The PDK used here is ASAP7 with modified .lib files: the timing, capacitance and power values were changed, while the .lef, .gds and wire RC files are unchanged. All results below are for the modified .lib, and differ from what the original PDK gives.

--- config.mk ---
export PLATFORM = asap7
export DESIGN_NAME = lm1_approx_mult
export DESIGN_NICKNAME = d
export VERILOG_FILES = /design/src/rtl/lm1_approx_mult.sv
export SDC_FILE = /design/constraint.sdc
export NUM_CORES = 1
export LEC_CHECK = 0
export BUFFER_PORTS_ARGS = -buffer_cell BUFx2_ASAP7_75t_R
export CORE_MARGIN = 1
export CORE_UTILIZATION = 45
export CORNER = TC
export DETAILED_ROUTE_END_ITERATION = 10
export PLACE_DENSITY = 0.7
export SLEW_MARGIN = 20
export SYNTH_ARGS = -nofsm -noshare
export SYNTH_HDL_FRONTEND = slang
export SYNTH_SLANG_ARGS = --single-unit
export TC_NLDM_LIB_FILES = /design/modified/asap7sc7p5t_AO_RVT_TT_nldm_211120.lib /design/modified/asap7sc7p5t_INVBUF_RVT_TT_nldm_220122.lib /design/modified/asap7sc7p5t_OA_RVT_TT_nldm_211120.lib /design/modified/asap7sc7p5t_SIMPLE_RVT_TT_nldm_211120.lib /design/modified/asap7sc7p5t_SEQ_RVT_TT_nldm_220123.lib
--- constraint.sdc ---
# times in ps, capacitances in fF
create_clock -name clk -period 620 [get_ports clk]
set_clock_uncertainty 20 [all_clocks]
set_input_delay 31 -clock clk [delete_from_list [all_inputs] [get_ports clk]]
set_output_delay 31 -clock clk [all_outputs]
set_load 0.5 [all_outputs]
--- src/rtl/lm1_approx_mult.sv ---
// Registered 4x4 unsigned approximate multiplier built from four 2x2 cells (exact or 3*3->7 approximate).
// Latency: 1 cycle from in_valid to out_valid. Backpressure: none, accepts operands every cycle.
// Build macro LM1_EXACT_EN forces every cell exact (golden reference mode) regardless of APPROX_MASK.
module lm1_approx_mult #(
    parameter logic [3:0] APPROX_MASK = 4'b0001
) (
    input  logic       clk,
    input  logic       rst,
    input  logic       in_valid,
    input  logic [3:0] a,
    input  logic [3:0] b,
    output logic       out_valid,
    output logic [7:0] prod
);

`ifdef LM1_EXACT_EN
    localparam logic [3:0] EFF_MASK = 4'b0000;
`else
    localparam logic [3:0] EFF_MASK = APPROX_MASK;
`endif

    // The approximate cell only differs at 3*3, which it reports as 7 so the result fits in 3 bits.
    function automatic logic [3:0] cell2(input logic [1:0] x, input logic [1:0] y, input logic approx);
        logic [3:0] p;
        p = {2'b00, x} * {2'b00, y};
        if (approx && (x == 2'd3) && (y == 2'd3)) begin
            p = 4'd7;
        end
        return p;
    endfunction

    logic [3:0] ll, lh, hl, hh;
    logic [7:0] prod_next;
    logic [7:0] prod_d, prod_q;
    logic       out_valid_d, out_valid_q;

    always_comb begin
        ll = cell2(a[1:0], b[1:0], EFF_MASK[0]);
        lh = cell2(a[1:0], b[3:2], EFF_MASK[1]);
        hl = cell2(a[3:2], b[1:0], EFF_MASK[2]);
        hh = cell2(a[3:2], b[3:2], EFF_MASK[3]);
        prod_next = {hh, 4'b0000} + {2'b00, lh, 2'b00} + {2'b00, hl, 2'b00} + {4'b0000, ll};
        prod_d      = in_valid ? prod_next : prod_q;
        out_valid_d = in_valid;
    end

    always_ff @(posedge clk) begin
        if (rst) begin
            prod_q      <= 8'd0;
            out_valid_q <= 1'b0;
        end else begin
            prod_q      <= prod_d;
            out_valid_q <= out_valid_d;
        end
    end

    assign prod      = prod_q;
    assign out_valid = out_valid_q;

endmodule

--- asap7_excerpts/config.mk ---
# Some lines of asap7/config.mk
# The design's config.mk overrides what is set with ?=.
export DONT_USE_CELLS          = *x1p*_ASAP7* *xp*_ASAP7*
export DONT_USE_CELLS          += SDF* ICG*
export MIN_ROUTING_LAYER       ?= M2
export MIN_CLK_ROUTING_LAYER   ?= M4
export MAX_ROUTING_LAYER       ?= M7
--- asap7_excerpts/tech.lef ---
# Some lines of asap7/lef/asap7_tech_1x_201209.lef
LAYER M1
  TYPE ROUTING ;
  DIRECTION VERTICAL ;
  PITCH 0.036 ;
  WIDTH 0.018 ;
END M1
LAYER M2
  TYPE ROUTING ;
  DIRECTION HORIZONTAL ;
  WIDTH 0.018 ;
  PITCH 0.045 0.036 ;
END M2
LAYER M3
  TYPE ROUTING ;
  DIRECTION VERTICAL ;
  PITCH 0.036 ;
  WIDTH 0.018 ;
END M3
LAYER M4
  TYPE ROUTING ;
  DIRECTION HORIZONTAL ;
  PITCH 0.048 ;
  WIDTH 0.024 ;
END M4
LAYER M5
  TYPE ROUTING ;
  DIRECTION VERTICAL ;
  PITCH 0.048 ;
  WIDTH 0.024 ;
END M5
LAYER M6
  TYPE ROUTING ;
  DIRECTION HORIZONTAL ;
  PITCH 0.064 ;
  WIDTH 0.032 ;
END M6
LAYER M7
  TYPE ROUTING ;
  DIRECTION VERTICAL ;
  PITCH 0.064 ;
  WIDTH 0.032 ;
  TYPE ROUTING ;
  DIRECTION VERTICAL ;
END M7
# Some lines of asap7/lef/asap7sc7p5t_28_R_1x_220121a.lef
SITE asap7sc7p5t
  CLASS CORE ;
  SIZE 0.054 BY 0.270 ;
END asap7sc7p5t
--- asap7_excerpts/setRC.tcl ---
# Some lines of asap7/setRC.tcl
# kohm/um and fF/um, for estimates until the routed wires are extracted.
set_layer_rc -layer M2 -resistance 4.62311E-02 -capacitance 1.84542E-01
set_layer_rc -layer M3 -resistance 3.63251E-02 -capacitance 1.53955E-01
set_layer_rc -layer M4 -resistance 2.03083E-02 -capacitance 1.89434E-01
set_layer_rc -layer M5 -resistance 1.93005E-02 -capacitance 1.71593E-01
set_layer_rc -layer M6 -resistance 1.18619E-02 -capacitance 1.76146E-01
set_layer_rc -layer M7 -resistance 1.25311E-02 -capacitance 1.47030E-01
set_wire_rc -signal -resistance 3.23151E-02 -capacitance 1.73323E-01
set_wire_rc -clock -resistance 5.13971E-02 -capacitance 1.44549E-01
--- asap7_excerpts/modified/cells.lib ---
/* modified .lib: these are not the original PDK's values */
/* An excerpt, not the whole library; the values are the modified ones that the flow read. It holds,
   for a selection of cell families, the type with the most instances after synthesis of run 1. It
   also covers part of the worst setup path after synthesis of run 1. Delay tables are given for
   some arcs of that path, cut to the rows and columns near its slews and loads. Of an arc's
   conditions, only those that set its delay on the path are kept. Further tables are examples, with
   their first few index points only. Units and nominal conditions, the same in each file, are given
   once. Other cells, attributes and tables are omitted. */
/* /design/modified/asap7sc7p5t_AO_RVT_TT_nldm_211120.lib (modified) */
library (asap7sc7p5t_AO_RVT_TT_nldm_211120) {
  delay_model : table_lookup;
  capacitive_load_unit (1,ff);
  leakage_power_unit : "1pW";
  time_unit : "1ps";
  voltage_unit : "1V";
  input_threshold_pct_fall : 50;
  input_threshold_pct_rise : 50;
  nom_voltage : 0.7;
  output_threshold_pct_fall : 50;
  output_threshold_pct_rise : 50;
  slew_lower_threshold_pct_fall : 10;
  slew_lower_threshold_pct_rise : 10;
  slew_upper_threshold_pct_fall : 90;
  slew_upper_threshold_pct_rise : 90;
  lu_table_template (delay_template_7x7_x1) {
    variable_1 : input_net_transition;
    variable_2 : total_output_net_capacitance;
  }
  cell (AO21x1_ASAP7_75t_R) {
    area : 0.08748;
    leakage_power () {
      value : 189.279;
    }
    pin (Y) {
      direction : output;
      function : "(A1 * A2) + (B)";
      timing () {
        related_pin : "A1";
        timing_sense : positive_unate;
        timing_type : combinational;
        cell_rise (delay_template_7x7_x1) {
          index_1 ("5, 10, 20");
          index_2 ("0.72, 1.44");
          values ( \
            "32.479, 38.8538", \
            "34.6371, 41.0088", \
            "38.6014, 44.9798" \
          );
        }
      }
    }
    pin (A1) {
      direction : input;
      capacitance : 0.628308;
      rise_capacitance : 0.628308;
      fall_capacitance : 0.618651;
    }
    pin (A2) {
      direction : input;
      capacitance : 0.644123;
      rise_capacitance : 0.644123;
      fall_capacitance : 0.643659;
    }
    pin (B) {
      direction : input;
      capacitance : 0.644933;
      rise_capacitance : 0.637896;
      fall_capacitance : 0.644933;
    }
  }
}
/* /design/modified/asap7sc7p5t_INVBUF_RVT_TT_nldm_220122.lib (modified) */
library (asap7sc7p5t_INVBUF_RVT_TT_nldm_211120) {
  lu_table_template (delay_template_7x7_x1) {
    variable_1 : input_net_transition;
    variable_2 : total_output_net_capacitance;
  }
  cell (BUFx3_ASAP7_75t_R) {
    area : 0.08748;
    leakage_power () {
      value : 282.398;
    }
    pin (Y) {
      direction : output;
      function : "A";
      timing () {
        related_pin : "A";
        timing_sense : positive_unate;
        timing_type : combinational;
        cell_rise (delay_template_7x7_x1) {
          index_1 ("5, 10");
          index_2 ("1.44, 2.88, 5.76");
          values ( \
            "16.2561, 18.8076, 23.2822", \
            "18.1345, 20.6733, 25.1451" \
          );
        }
      }
    }
    pin (A) {
      direction : input;
      capacitance : 0.566631;
      rise_capacitance : 0.566631;
      fall_capacitance : 0.566609;
    }
  }
  cell (INVx1_ASAP7_75t_R) {
    area : 0.04374;
    leakage_power () {
      value : 112.038;
    }
    pin (Y) {
      direction : output;
      function : "!A";
      timing () {
        related_pin : "A";
        timing_sense : negative_unate;
        timing_type : combinational;
        cell_rise (delay_template_7x7_x1) {
          index_1 ("5, 10, 20");
          index_2 ("0.72, 1.44");
          values ( \
            "8.28858, 11.8095", \
            "10.4392, 13.9391", \
            "13.9118, 18.3223" \
          );
        }
      }
    }
    pin (A) {
      direction : input;
      capacitance : 0.737714;
      rise_capacitance : 0.737714;
      fall_capacitance : 0.73738;
    }
  }
}
/* /design/modified/asap7sc7p5t_OA_RVT_TT_nldm_211120.lib (modified) */
library (asap7sc7p5t_OA_RVT_TT_nldm_211120) {
  lu_table_template (delay_template_7x7_x1) {
    variable_1 : input_net_transition;
    variable_2 : total_output_net_capacitance;
  }
  cell (OA211x2_ASAP7_75t_R) {
    area : 0.11664;
    leakage_power () {
      value : 315.308;
    }
    pin (Y) {
      direction : output;
      function : "(A1 * B * C) + (A2 * B * C)";
    }
    pin (A1) {
      direction : input;
      capacitance : 0.488092;
      rise_capacitance : 0.483123;
      fall_capacitance : 0.488092;
    }
    pin (A2) {
      direction : input;
      capacitance : 0.516908;
      rise_capacitance : 0.516651;
      fall_capacitance : 0.516908;
    }
    pin (B) {
      direction : input;
      capacitance : 0.393812;
      rise_capacitance : 0.393812;
      fall_capacitance : 0.387549;
    }
    pin (C) {
      direction : input;
      capacitance : 0.404454;
      rise_capacitance : 0.404454;
      fall_capacitance : 0.395856;
    }
  }
  cell (OA21x2_ASAP7_75t_R) {
    area : 0.10206;
    pin (Y) {
      direction : output;
      function : "(A1 * B) + (A2 * B)";
      timing () {
        related_pin : "A1";
        timing_sense : positive_unate;
        timing_type : combinational;
        cell_rise (delay_template_7x7_x1) {
          index_1 ("20, 40, 80");
          index_2 ("1.44, 2.88");
          values ( \
            "48.0862, 54.8185", \
            "58.4425, 65.3204", \
            "72.7107, 79.7735" \
          );
        }
      }
    }
    pin (A1) {
      direction : input;
      capacitance : 0.554684;
      rise_capacitance : 0.547145;
      fall_capacitance : 0.554684;
    }
    pin (A2) {
      direction : input;
      capacitance : 0.584891;
      rise_capacitance : 0.583924;
      fall_capacitance : 0.584891;
    }
    pin (B) {
      direction : input;
      capacitance : 0.572654;
      rise_capacitance : 0.572654;
      fall_capacitance : 0.565111;
    }
  }
}
/* /design/modified/asap7sc7p5t_SIMPLE_RVT_TT_nldm_211120.lib (modified) */
library (asap7sc7p5t_SIMPLE_RVT_TT_nldm_211120) {
  lu_table_template (delay_template_7x7_x1) {
    variable_1 : input_net_transition;
    variable_2 : total_output_net_capacitance;
  }
  power_lut_template (power_template_7x7_x1) {
    variable_1 : input_transition_time;
    variable_2 : total_output_net_capacitance;
  }
  cell (AND2x2_ASAP7_75t_R) {
    area : 0.08748;
    leakage_power () {
      value : 205.207;
    }
    pin (Y) {
      direction : output;
      function : "(A * B)";
    }
    pin (A) {
      direction : input;
      capacitance : 0.531659;
      rise_capacitance : 0.531659;
      fall_capacitance : 0.517113;
    }
    pin (B) {
      direction : input;
      capacitance : 0.578954;
      rise_capacitance : 0.578627;
      fall_capacitance : 0.578954;
    }
  }
  cell (AND3x1_ASAP7_75t_R) {
    area : 0.08748;
    pin (Y) {
      direction : output;
      function : "(A * B * C)";
      timing () {
        related_pin : "C";
        timing_sense : positive_unate;
        timing_type : combinational;
        cell_rise (delay_template_7x7_x1) {
          index_1 ("20, 40");
          index_2 ("0.72, 1.44, 2.88, 5.76");
          values ( \
            "50.2491, 57.4528, 69.8926, 92.6821", \
            "55.8498, 63.2303, 75.8569, 98.7566" \
          );
        }
      }
    }
    pin (A) {
      direction : input;
      capacitance : 0.648731;
      rise_capacitance : 0.648012;
      fall_capacitance : 0.648731;
    }
    pin (B) {
      direction : input;
      capacitance : 0.608317;
      rise_capacitance : 0.608317;
      fall_capacitance : 0.595211;
    }
    pin (C) {
      direction : input;
      capacitance : 0.607519;
      rise_capacitance : 0.607519;
      fall_capacitance : 0.593205;
    }
  }
  cell (AND5x1_ASAP7_75t_R) {
    area : 0.11664;
    pin (Y) {
      direction : output;
      function : "(A * B * C * D * E)";
      timing () {
        related_pin : "D";
        timing_sense : positive_unate;
        timing_type : combinational;
        cell_rise (delay_template_7x7_x1) {
          index_1 ("10, 20, 40");
          index_2 ("5.76, 11.52");
          values ( \
            "118.195, 163.608", \
            "121.672, 167.107", \
            "127.612, 173.041" \
          );
        }
      }
    }
    pin (A) {
      direction : input;
      capacitance : 0.566999;
      rise_capacitance : 0.564897;
      fall_capacitance : 0.566999;
    }
    pin (B) {
      direction : input;
      capacitance : 0.514428;
      rise_capacitance : 0.514428;
      fall_capacitance : 0.502678;
    }
    pin (C) {
      direction : input;
      capacitance : 0.513407;
      rise_capacitance : 0.513407;
      fall_capacitance : 0.500375;
    }
    pin (D) {
      direction : input;
      capacitance : 0.51499;
      rise_capacitance : 0.51499;
      fall_capacitance : 0.500794;
    }
    pin (E) {
      direction : input;
      capacitance : 0.555526;
      rise_capacitance : 0.555526;
      fall_capacitance : 0.540227;
    }
  }
  cell (FAx1_ASAP7_75t_R) {
    area : 0.20412;
    leakage_power () {
      value : 468.938;
    }
    pin (CON) {
      direction : output;
      function : "(!A * !B) + (!A * !CI) + (!B * !CI)";
    }
    pin (SN) {
      direction : output;
      function : "(A * B * !CI) + (A * !B * CI) + (!A * B * CI) + (!A * !B * !CI)";
      timing () {
        related_pin : "B";
        timing_sense : positive_unate;
        timing_type : combinational;
        when : "(A * !CI)";
        cell_rise (delay_template_7x7_x1) {
          index_1 ("20, 40, 80");
          index_2 ("1.44, 2.88, 5.76");
          values ( \
            "61.9374, 93.2678, 155.162", \
            "69.3973, 100.654, 162.506", \
            "82.7583, 116.623, 178.603" \
          );
        }
      }
    }
    pin (A) {
      direction : input;
      capacitance : 1.60772;
      rise_capacitance : 1.6045;
      fall_capacitance : 1.60772;
    }
    pin (B) {
      direction : input;
      capacitance : 1.7571;
      rise_capacitance : 1.75636;
      fall_capacitance : 1.7571;
    }
    pin (CI) {
      direction : input;
      capacitance : 1.31512;
      rise_capacitance : 1.31322;
      fall_capacitance : 1.31512;
    }
  }
  cell (NAND2x1_ASAP7_75t_R) {
    area : 0.08748;
    leakage_power () {
      value : 221.702;
    }
    pin (Y) {
      direction : output;
      function : "(!A) + (!B)";
      timing () {
        related_pin : "A";
        timing_sense : negative_unate;
        timing_type : combinational;
        cell_rise (delay_template_7x7_x1) {
          index_1 ("5, 10");
          index_2 ("0.72, 1.44");
          values ( \
            "11.7261, 15.0757", \
            "13.6645, 17.124" \
          );
        }
      }
      internal_power () {
        related_pin : "B";
        rise_power (power_template_7x7_x1) {
          index_1 ("5, 10");
          index_2 ("0.72, 1.44");
          values ( \
            "0.191956, 0.199592", \
            "0.184404, 0.190387" \
          );
        }
      }
    }
    pin (A) {
      direction : input;
      capacitance : 1.20802;
      rise_capacitance : 1.20802;
      fall_capacitance : 1.16384;
    }
    pin (B) {
      direction : input;
      capacitance : 1.2082;
      rise_capacitance : 1.20639;
      fall_capacitance : 1.2082;
    }
  }
  cell (NOR2x1_ASAP7_75t_R) {
    area : 0.08748;
    leakage_power () {
      value : 237.982;
    }
    pin (Y) {
      direction : output;
      function : "(!A * !B)";
      timing () {
        related_pin : "A";
        timing_sense : negative_unate;
        timing_type : combinational;
        cell_rise (delay_template_7x7_x1) {
          index_1 ("5, 10");
          index_2 ("0.72, 1.44");
          values ( \
            "11.3003, 14.7164", \
            "13.1311, 16.5741" \
          );
        }
      }
    }
    pin (A) {
      direction : input;
      capacitance : 1.07146;
      rise_capacitance : 1.03121;
      fall_capacitance : 1.07146;
    }
    pin (B) {
      direction : input;
      capacitance : 1.08838;
      rise_capacitance : 1.08838;
      fall_capacitance : 1.08574;
    }
  }
  cell (OR2x2_ASAP7_75t_R) {
    area : 0.08748;
    leakage_power () {
      value : 363.45;
    }
    pin (Y) {
      direction : output;
      function : "(A) + (B)";
      timing () {
        related_pin : "B";
        timing_sense : positive_unate;
        timing_type : combinational;
        cell_rise (delay_template_7x7_x1) {
          index_1 ("40, 80, 160");
          index_2 ("1.44, 2.88");
          values ( \
            "45.8961, 51.4305", \
            "58.1804, 63.9265", \
            "74.7315, 80.9089" \
          );
        }
      }
    }
    pin (A) {
      direction : input;
      capacitance : 0.476314;
      rise_capacitance : 0.465731;
      fall_capacitance : 0.476314;
    }
    pin (B) {
      direction : input;
      capacitance : 0.489518;
      rise_capacitance : 0.489518;
      fall_capacitance : 0.488385;
    }
  }
  cell (XNOR2x2_ASAP7_75t_R) {
    area : 0.16038;
    leakage_power () {
      value : 551.131;
    }
    pin (Y) {
      direction : output;
      function : "(A * B) + (!A * !B)";
      timing () {
        related_pin : "A";
        timing_sense : positive_unate;
        timing_type : combinational;
        when : "B";
        cell_rise (delay_template_7x7_x1) {
          index_1 ("5, 10, 20");
          index_2 ("1.44, 2.88, 5.76");
          values ( \
            "27.9301, 32.6437, 40.7385", \
            "29.4028, 34.1157, 42.2121", \
            "32.2701, 36.9675, 45.0337" \
          );
        }
      }
      internal_power () {
        related_pin : "B";
        when : "!A";
        rise_power (power_template_7x7_x1) {
          index_1 ("5, 10");
          index_2 ("1.44, 2.88");
          values ( \
            "0.489691, 0.497529", \
            "0.485732, 0.493245" \
          );
        }
      }
    }
    pin (A) {
      direction : input;
      capacitance : 1.02129;
      rise_capacitance : 1.01681;
      fall_capacitance : 1.02129;
    }
    pin (B) {
      direction : input;
      capacitance : 0.987365;
      rise_capacitance : 0.987365;
      fall_capacitance : 0.877559;
    }
  }
}
/* /design/modified/asap7sc7p5t_SEQ_RVT_TT_nldm_220123.lib (modified) */
library (asap7sc7p5t_SEQ_RVT_TT_nldm_220123) {
  lu_table_template (delay_template_7x7) {
    variable_1 : input_net_transition;
    variable_2 : total_output_net_capacitance;
  }
  power_lut_template (passive_power_template_7x1) {
    variable_1 : input_transition_time;
  }
  cell (DFFHQNx1_ASAP7_75t_R) {
    area : 0.2916;
    leakage_power () {
      value : 532.99;
    }
    pin (QN) {
      direction : output;
      function : "IQN";
      timing () {
        related_pin : "CLK";
        timing_sense : non_unate;
        timing_type : rising_edge;
        cell_rise (delay_template_7x7) {
          index_1 ("5, 10, 20");
          index_2 ("0.72, 1.44, 2.88");
          values ( \
            "47.3545, 52.2761, 60.2918", \
            "49.0974, 54.0246, 62.0421", \
            "52.3883, 57.3169, 65.3335" \
          );
        }
      }
    }
    pin (CLK) {
      direction : input;
      capacitance : 0.583925;
      rise_capacitance : 0.583594;
      fall_capacitance : 0.583925;
      internal_power () {
        when : "(!D * !QN)";
        fall_power (passive_power_template_7x1) {
          index_1 ("5, 10");
          values ( \
            "0.499238, 0.496252" \
          );
        }
      }
    }
    pin (D) {
      direction : input;
      capacitance : 0.687351;
      rise_capacitance : 0.687351;
      fall_capacitance : 0.683518;
    }
    ff (IQN,IQNN) {
      clocked_on : "CLK";
      next_state : "!D";
    }
  }
}
(results with the modified .lib)
; ---- The excerpt's cells in the synthesized netlist of run 1
[synth_cells_by_type]
columns = lib_cell, n, area_um2
row1 = INVx1, 16, 0.700
row2 = NAND2x1, 11, 0.962
row3 = DFFHQNx1, 9, 2.624
row4 = XNOR2x2, 6, 0.962
row5 = AND2x2, 6, 0.525
row6 = OA211x2, 4, 0.467
row7 = AND3x1, 4, 0.350
row8 = FAx1, 3, 0.612
row9 = OA21x2, 3, 0.306
row10 = NOR2x1, 3, 0.262
row11 = AO21x1, 2, 0.175
row12 = OR2x2, 2, 0.175
row13 = AND5x1, 1, 0.117
row14 = BUFx3, 1, 0.087
row15 = types not in the excerpt (9), 13, 1.677
row16 = all cells, 84, 10.002

; ---- Worst setup path after synthesis of run 1, arc by arc
; Ideal clock, no wire load.
[synth_launch]
kind = in2reg
port_arrival_ps = 31.0
[synth_arcs]
columns = lib_cell, arc, edges, in_slew_ps, fanout, output_load_fF, cell_delay_ps
row1 = AND2x2, A->Y, rise->rise, 0.0, 4, 3.24, 44.0
row2 = AND3x1, C->Y, rise->rise, 37.5, 1, 1.76, 65.3
row3 = FAx1, B->SN, rise->rise, 42.2, 3, 3.45, 113.8
row4 = OR2x2, B->Y, rise->rise, 126.9, 2, 0.96, 65.9
row5 = AND5x1, D->Y, rise->rise, 21.2, 1, 0.55, 80.9
row6 = OA21x2, A1->Y, rise->rise, 32.2, 1, 0.69, 50.8
[synth_path_end]
t_arrival_ps = 451.8
required_ps = 578.5
slack_ps = 126.7

(results with the modified .lib)
==> results of run 1 <==
[worst paths after layout]
check / startpoint / to / cells after the start / slack (ps)
max: a[2] / prod[7]$_SDFFE_PP0P_ / 8 / 122
min: in_valid / prod[7]$_SDFFE_PP0P_ / 3 / 40
max reg2reg: prod[3]$_SDFFE_PP0P_ / prod[3]$_SDFFE_PP0P_ / 3 / 434
min reg2reg: prod[4]$_SDFFE_PP0P_ / prod[4]$_SDFFE_PP0P_ / 2 / 73
[cells in the mapped netlist (3+ instances only)]
master and instances:
INVx1 16, NAND2x1 11, DFFHQNx1 9, AND2x2 6, XNOR2x2 6, AND3x1 4
OA211x2 4, FAx1 3, NOR2x1 3, OA21x2 3, XOR2x2 3
[per-layer routing]
| metal | global-route usage [%] | up-vias |
|---|---|---|
| M7 | 0 | - |
| M6 | 0 | 0 |
| M5 | 3.08 | 0 |
| M4 | 2.53 | 9 |
| M3 | 8.86 | 27 |
| M2 | 8.72 | 334 |
| M1 | - | 301 |
[layout by cell type, fill, tap and decap left out]
master     n
OR3x1      2
NAND2x2    1
XNOR2x2    6
NOR2x1     3
DFFHQNx1   9
AND2x2     6
BUFx2     22
FAx1       3
AND5x1     1
AO32x1     1
MAJx2      2
NAND2x1   11
XOR2x2     3
AO21x1     2
OA211x2    4
OA21x2     3
AO22x1     1
AO221x1    1
BUFx5      1
AND3x1     4
AND2x4     1
OR2x2      2
INVx1     16
[metrics by stage]
step                      worst slack (ps)  hold WS, ps  instance area, sq um
after CTS                              120         39.0                  12.6
after global placement                74.2         73.1                  12.2
after floorplan                        127         55.8                  10.0
final                                  122         39.7                  12.6
after global routing                   101         42.5                  12.6
after detailed placement              70.4         73.5                  12.2
[flip-flops by register name, indices dropped and copies added (netlist names)]
name and cells:
prod 8, out_valid 1
[cells by family after synthesis]
kind of cell | count (synthesis) | synth area share [%]
simple gates | 31 | 28.6
fa+ha+maj | 5 | 8.75
xor+xnor | 9 | 14.4
flops | 9 | 26.2
compound gates | 12 | 13.4
buf+inv | 18 | 8.60
[power by group through the flow]
stage	clock network (W)	logic, W	registers [W]
detailed placement	0	0.0000154	0.0000180
floorplan	0	0.0000121	0.0000179
global placement	0	0.0000154	0.0000180
finish	0.0000108	0.0000152	0.0000174
CTS	0.0000111	0.0000154	0.0000174
global route	0.0000115	0.0000162	0.0000174
[worst register-to-register path: stages, from the launching register on]
cell,delay [ps]
DFFHQNx1,56
OR3x1,52
INVx1,14
AO21x1,33
[final cells by class]
type	count	area [sq um]	area share, %
flip-flops and latches	9	2.62	20.9
inverters	16	0.700	5.57
well taps	34	0.991	7.90
multi-input cells	57	6.52	51.9
clock buffers	4	0.335	2.67
repair buffers	19	1.39	11.0
==> results.sh, run 1 <==
export IMPL_pwr_share_seq_pct=40.0
export IMPL_top_layer_used="M5"
export IMPL_clock_path_buffers=2
export IMPL_period_needed_ps=498
export IMPL_portBuffers=19
export IMPL_fp_dieW_microns=6.71
export IMPL_path_cells="BUFx2 -> AND2x2 -> AND3x1 -> FAx1 -> OR2x2 -> AO22x1 -> NAND2x1 -> OA21x2"
export IMPL_grt_overflow=0
export IMPL_syn2layout_area_growth_pct=25.5
export IMPL_die_area_sq_um=45.1
export IMPL_drt_total_wl_microns=149
export IMPL_core_area_sq_um=21.3
export IMPL_synth_top_area_share_pct=26.2
export IMPL_fin_crit_sh_pct=80.3
export IMPL_m3_length_microns=68
export IMPL_drt_pass1_iter_count=3
export IMPL_synth_ff_type="DFFHQNx1"
export IMPL_tns_ps=0
export IMPL_via_count=671
export IMPL_rows=17
export IMPL_dp_hpwl_microns=134
export IMPL_fmax_mhz=2010
export IMPL_track_usage_pct=4.68
export IMPL_grt_pass1_vias=652
export IMPL_syn_inst=84
export IMPL_maxSlewViolCount=0
export IMPL_clk_insertion_delay_late_ps=41
export IMPL_clockPowerShare_pct=24.9
export IMPL_fin_util_pct=58.9
export IMPL_hp_class="input pin to flop"
export IMPL_drt_iter0_markers=16
export IMPL_worst_slew_pin_slew_ps=137
export IMPL_p_sw_share_pct=34.4
export IMPL_drive_gt1_share_pct=48.6
export IMPL_cts_tree="done"
export IMPL_final_hold_violation_count=0
export IMPL_vias_per_cell=4.83
export IMPL_slowest_stage="FAx1"
export IMPL_cp_slowest_stage_delay_ps=125
export IMPL_cts_clk_slew_worst_paths_ps=20
export IMPL_start_util_pct=46.9
export IMPL_cp_arrival_ps=505
export IMPL_htree_levels=1
export IMPL_wl_m4_microns=19
export IMPL_yosysTopAreaCell="DFFHQNx1"
export IMPL_drv_cap=0
export IMPL_power_density_nw_per_um2=3460
export IMPL_ant_nets=0
export IMPL_fill_cells=132
export IMPL_ys_warn_count=1
export IMPL_root_buffer="BUFx2"
export IMPL_synth_nets=98
export IMPL_io_pins=20
export IMPL_slew_limit_headroom_pct=57.1
export IMPL_async_reset_ff_share_pct=0
export IMPL_start_kind="input pin"
export IMPL_final_cells=139
export IMPL_drc=0
export IMPL_ir_drop_uv=1340
export IMPL_worst_setup_path_end_kind="flop"
export IMPL_ys_seq_area_share_pct=26.2
export IMPL_avgSynthCellArea_sq_um=0.119
export IMPL_cp_data_required_time_ps=628
export IMPL_power_total_w=0.0000435
export IMPL_grt_first_pass_wirelength_microns=265
export IMPL_drt_m2_wl_microns=52
export IMPL_cts_hold_buf=0
export IMPL_wl_per_cell_microns=1.07
export IMPL_postCtsSetupBuffers=0
export IMPL_status="finished, final reports clean"
export IMPL_synth_ff_latch_count=9
export IMPL_critPathBufInv=1
export IMPL_p_leak_nw=19.3
export IMPL_place_inst=135
export IMPL_power_switching_w=0.0000150
export IMPL_setup_viol=0
export IMPL_grt_max_degree=10
export IMPL_crit_family="simple AND/OR/NAND/NOR gates"
export IMPL_numCtsBuffers=3
export IMPL_cts_sinks=9
export IMPL_crit_type="input pin to flop"
export IMPL_combPwrFrac_pct=35.1
export IMPL_synth_area_sq_um=10.0
export IMPL_internal_power_w=0.0000285
export IMPL_crit_path_max_fanout=4
export IMPL_n_antenna_cell=0
export IMPL_ctsResizeCount=0
export IMPL_place_congestion=0.469
export IMPL_fin_nets=120
export IMPL_synthTopCellsByArea="DFFHQNx1 (26%), NAND2x1 (9.6%), XNOR2x2 (9.6%)"
export IMPL_yosysUniqueCellTypes=23
export IMPL_rsz0062_at_grt="no"
export IMPL_die_h_microns=6.71
No activity file was read; power rests on OpenSTA's default activity.
==> run 2: changes to the inputs <==
--- a/config.mk
+++ b/config.mk
@@ -10,7 +10,7 @@
 export CORE_UTILIZATION = 45
 export CORNER = TC
 export DETAILED_ROUTE_END_ITERATION = 10
-export PLACE_DENSITY = 0.7
+export PLACE_DENSITY = 0.73
 export SLEW_MARGIN = 20
 export SYNTH_ARGS = -nofsm -noshare
 export SYNTH_HDL_FRONTEND = slang
==> constraint.sdc (replaced) <==
# times in ps, capacitances in fF
create_clock -name clk -period 410 [get_ports clk]
set_clock_uncertainty 20 [all_clocks]
set_input_delay 20.5 -clock clk [delete_from_list [all_inputs] [get_ports clk]]
set_output_delay 20.5 -clock clk [all_outputs]
set_load 0.5 [all_outputs]
(results with the modified .lib)
==> results.sh, run 2 (synthesized netlist as in run 1, its figures left out) <==
export IMPL_clk_insertion_delay_late_ps=42
export IMPL_die_area_sq_um=45.1
export IMPL_grt_overflow=0
export IMPL_ir_drop_uv=1910
export IMPL_rsz0062_at_grt="no"
export IMPL_fmax_mhz=2620
export IMPL_portBuffers=19
export IMPL_hold_depth=3
export IMPL_postCtsSetupBuffers=0
export IMPL_grt_util_m2_pct=8.37
export IMPL_start_kind="input pin"
export IMPL_r2r_end="prod[3]$_SDFFE_PP0P_"
export IMPL_status="finished, final reports clean"
export IMPL_cts_tree="done"
export IMPL_p_leak_nw=21.3
export IMPL_dp_hpwl_microns=143
export IMPL_cp_data_required_time_ps=418
export IMPL_rows=17
export IMPL_place_congestion=0.463
export IMPL_via_count=728
export IMPL_drv_cap=0
export IMPL_setup_viol=0
export IMPL_fin_crit_sh_pct=93.0
export IMPL_hp_start="rst"
export IMPL_place_inst=147
export IMPL_vias_per_cell=4.82
export IMPL_post_place_ws_ps=-22.2
export IMPL_maxSlewViolCount=0
export IMPL_final_cells=151
export IMPL_slew_limit_headroom_pct=75.4
export IMPL_crit_path_max_fanout=4
export IMPL_numCtsBuffers=3
export IMPL_ant_nets=0
export IMPL_r2r_setup_slack_ps=221
export IMPL_holdWs_ps=26.1
export IMPL_cts_clk_slew_worst_paths_ps=22
export IMPL_period_needed_ps=381
export IMPL_reg2regPathDepth=3
export IMPL_final_hold_violation_count=0
export IMPL_setup_slack_ps=28.8
export IMPL_cts_hold_buf=0
export IMPL_hold_path_end="prod[0]$_SDFFE_PP0P_"
export IMPL_cp_arrival_ps=389
export IMPL_drt_pass1_iter_count=2
export IMPL_dpl_cell_area_sq_um=13.3
export IMPL_drive_gt1_share_pct=53.8
export IMPL_die_h_microns=6.71
export IMPL_drt_total_wl_microns=157
export IMPL_core_area_sq_um=21.3
export IMPL_rr_startpoint="prod[3]$_SDFFE_PP0P_"
export IMPL_grt_max_degree=10
export IMPL_root_buffer="BUFx2"
export IMPL_grt_pass1_vias=730
export IMPL_io_pins=20
export IMPL_n_antenna_cell=0
export IMPL_grt_first_pass_wirelength_microns=278
export IMPL_cts_sinks=9
export IMPL_crit_type="input pin to flop"
export IMPL_hp_class="input pin to flop"
export IMPL_drt_iter0_markers=22
export IMPL_layout_common_cells="BUFx2 (22), INVx1 (16), BUFx3 (12)"
export IMPL_drc=0
export IMPL_ctsResizeCount=0
export IMPL_grt_busiest_layer="M3"
export IMPL_final_area_sq_um=13.7
export IMPL_worst_setup_path_end_kind="flop"
export IMPL_worst_slew_pin_slew_ps=78.7
export IMPL_start_util_pct=46.9
export IMPL_syn2layout_area_growth_pct=36.6
export IMPL_grt_util_m4_pct=2.43
export IMPL_wl_per_cell_microns=1.04
export IMPL_power_total_w=0.0000686
export IMPL_largest_reg_flops=8
export IMPL_htree_levels=1
export IMPL_fp_dieW_microns=6.71
export IMPL_fin_nets=132
export IMPL_mostFrequentLayoutCell="BUFx2"
export IMPL_clock_path_buffers=2
export IMPL_power_density_nw_per_um2=5020
export IMPL_track_usage_pct=5.05
export IMPL_grt_util_m3_pct=10.2
run 2: cell count changes in the layout (fill, tap and decap cells not counted):
| cell | before | now |
|---|---|---|
| BUFx3 | 0 | 12 |
| AND2x2 | 6 | 5 |
| AND2x4 | 1 | 2 |
run 2: power by group:
| part | internal [W] | switching [W] |
|---|---|---|
| Sequential | 0.0000249 | 0.00000136 |
| Combinational | 0.0000128 | 0.0000126 |
| Clock | 0.00000693 | 0.00000993 |
| Total | 0.0000447 | 0.0000239 |
run 2: layout make-up:
type / count / area, sq um
multi-input cells: 57 / 6.58
clock buffers: 4 / 0.335
well taps: 34 / 0.991
fillers: 149 / 7.65
repair buffers: 31 / 2.43
flip-flops and latches: 9 / 2.62
inverters: 16 / 0.700
run 2: per-stage QoR:
step / util [%] / TNS [ps]
2_1_floorplan: - / -52.6
3_3_place_gp: 62.5 / -49.8
3_5_place_dp: 62.5 / -54.3
4_1_cts: 64.1 / 0
5_1_grt: 64.1 / 0
6_report: 64.1 / 0
run 2: how the worst max path moves through the flow:
stage          start                    to  slack (ps)  cells past startpoint
2_1_floorplan   a[0]  prod[7]$_SDFFE_PP0P_         -50                      6
3_3_place_gp    a[2]  prod[7]$_SDFFE_PP0P_         -21                      7
3_5_place_dp    a[2]  prod[7]$_SDFFE_PP0P_         -22                      7
4_1_cts         a[2]  prod[7]$_SDFFE_PP0P_          28                      7
5_1_grt         a[0]  prod[6]$_SDFFE_PP0P_          18                      8
6_report        a[2]  prod[7]$_SDFFE_PP0P_          29                      7
run 2: critical path: stages:
cell and delay, ps:
BUFx2 21, AND2x4 40, AND3x1 55, FAx1 75, OR2x2 53, AND5x1 75, OA21x2 48
run 2: metal layers:
| metal | up-vias | part of all wire (%) | routed length (microns) |
|---|---|---|---|
| M7 | - | 0 | 0 |
| M6 | 0 | 0 | 0 |
| M5 | 0 | 5.7 | 9 |
| M4 | 9 | 11 | 18 |
| M3 | 30 | 48 | 76 |
| M2 | 364 | 34 | 53 |
| M1 | 325 | - | - |
==> run 3: changes to the inputs <==
--- a/config.mk
+++ b/config.mk
@@ -6,11 +6,13 @@
 export NUM_CORES = 1
 export LEC_CHECK = 0
 export BUFFER_PORTS_ARGS = -buffer_cell BUFx2_ASAP7_75t_R
+export CELL_PAD_IN_SITES_DETAIL_PLACEMENT = 1
+export CELL_PAD_IN_SITES_GLOBAL_PLACEMENT = 1
 export CORE_MARGIN = 1
-export CORE_UTILIZATION = 45
+export CORE_UTILIZATION = 36
 export CORNER = TC
 export DETAILED_ROUTE_END_ITERATION = 10
-export PLACE_DENSITY = 0.73
+export PLACE_DENSITY_LB_ADDON = 0.1
 export SLEW_MARGIN = 20
 export SYNTH_ARGS = -nofsm -noshare
 export SYNTH_HDL_FRONTEND = slang
(results with the modified .lib)
==> results.sh, run 3 (synthesized netlist as in run 1, its figures left out) <==
export IMPL_status="finished, final reports clean"
export IMPL_io_pins=20
export IMPL_fp_dieW_microns=7.27
export IMPL_p_sw_share_pct=35.1
export IMPL_dpl_cell_area_sq_um=13.4
export IMPL_final_area_sq_um=13.7
export IMPL_wl_per_cell_microns=1.12
export IMPL_drt_total_wl_microns=172
export IMPL_cts_clk_slew_worst_paths_ps=21
export IMPL_combPwrFrac_pct=36.9
export IMPL_final_hold_violation_count=0
export IMPL_wl_m4_microns=15
export IMPL_ant_nets=0
export IMPL_grt_max_degree=10
export IMPL_fin_crit_sh_pct=95.0
export IMPL_clk_insertion_delay_late_ps=42
export IMPL_drive_gt1_share_pct=53.4
export IMPL_fmax_mhz=2570
export IMPL_htree_levels=1
export IMPL_drt_pass1_iter_count=2
export IMPL_fin_util_pct=50.9
export IMPL_grt_overflow=0
export IMPL_vias_per_cell=4.92
export IMPL_fin_nets=131
export IMPL_hp_class="input pin to flop"
export IMPL_pwr_share_seq_pct=38.2
export IMPL_drt_m2_wl_microns=63
export IMPL_grt_pass1_vias=797
export IMPL_rows=19
export IMPL_drc=0
export IMPL_syn2layout_area_growth_pct=36.9
export IMPL_dp_hpwl_microns=157
export IMPL_post_place_ws_ps=-31.7
export IMPL_setup_slack_ps=20.4
export IMPL_clock_path_buffers=2
export IMPL_cts_hold_buf=0
export IMPL_drv_cap=0
export IMPL_worst_slew_pin_slew_ps=80.8
export IMPL_start_kind="input pin"
export IMPL_mostFrequentLayoutCell="BUFx2"
export IMPL_track_usage_pct=4.75
export IMPL_maxSlewViolCount=0
export IMPL_power_total_w=0.0000688
export IMPL_cts_sinks=9
export IMPL_clockPowerShare_pct=24.9
export IMPL_cp_arrival_ps=399
export IMPL_start_util_pct=37.2
export IMPL_drt_iter0_markers=1
export IMPL_internal_power_w=0.0000446
export IMPL_crit_path_max_fanout=4
export IMPL_cts_tree="done"
export IMPL_numCtsBuffers=3
export IMPL_worst_setup_path_end_kind="flop"
export IMPL_power_switching_w=0.0000242
export IMPL_die_area_sq_um=52.9
export IMPL_cp_data_required_time_ps=419
export IMPL_root_buffer="BUFx2"
export IMPL_place_congestion=0.473
export IMPL_p_leak_nw=21.2
export IMPL_crit_type="input pin to flop"
export IMPL_ir_drop_uv=2030
export IMPL_core_area_sq_um=26.9
export IMPL_postCtsSetupBuffers=0
export IMPL_power_density_nw_per_um2=5020
export IMPL_rsz0062_at_grt="no"
export IMPL_setup_viol=0
export IMPL_via_count=758
export IMPL_ctsResizeCount=0
export IMPL_m3_length_microns=80
export IMPL_n_antenna_cell=0
export IMPL_period_needed_ps=390
export IMPL_die_h_microns=7.27
export IMPL_portBuffers=19
export IMPL_layout_common_cells="BUFx2 (22), INVx1 (16), NAND2x1 (11), BUFx3 (11), DFFHQNx1 (9)"
export IMPL_fill_cells=217
export IMPL_largest_reg_flops=8
export IMPL_slew_limit_headroom_pct=74.8
export IMPL_grt_first_pass_wirelength_microns=311
[run 3: final cells by class]
type,count,area (sq um),area share (%)
Clock buffer,4,0.335,2.45
Inverter,16,0.700,5.11
Multi-Input combinational cell,57,6.58,48.0
Sequential cell,9,2.62,19.2
Tap cell,38,1.11,8.09
Timing Repair Buffer,30,2.35,17.1
[run 3: path summary, 6_finish.rpt]
kind	start	to	slack [ps]	cells past startpoint
max	a[2]	prod[7]$_SDFFE_PP0P_	20	8
min	in_valid	prod[7]$_SDFFE_PP0P_	29	3
max reg2reg	prod[3]$_SDFFE_PP0P_	prod[3]$_SDFFE_PP0P_	222	3
min reg2reg	prod[4]$_SDFFE_PP0P_	prod[4]$_SDFFE_PP0P_	74	2
[run 3: critical path, stage by stage]
cell and delay (ps):
BUFx2 24, AND2x2 49, XNOR2x2 49, FAx1 78, BUFx3 35, NAND2x1 12
AND5x1 81, OA21x2 49
[run 3: metrics by stage]
step                      TNS (ps)  hold slack [ps]  std cells
after global routing             0             29.7        154
final                            0             28.9        154
after CTS                        0             27.6        154
after floorplan              -52.6             45.3         84
after global placement       -26.3             73.2        150
after detailed placement     -38.2             74.0        150
[run 3: power groups by stage]
stage | Sequential (W) | Combinational, W | Clock (W)
finish | 0.0000263 | 0.0000254 | 0.0000172
global route | 0.0000264 | 0.0000270 | 0.0000184
CTS | 0.0000263 | 0.0000257 | 0.0000177
detailed placement | 0.0000272 | 0.0000257 | 0
global placement | 0.0000271 | 0.0000256 | 0
floorplan | 0.0000271 | 0.0000184 | 0
[run 3: metal layers]
layer  global-route usage [%]  vias up  share of wire [%]
M7                          0        -                  0
M6                          0        0                  0
M5                       3.65        0                7.0
M4                       1.71       11                8.7
M3                       9.37       23                 47
M2                       8.76      401                 37
M1                          -      323                  -
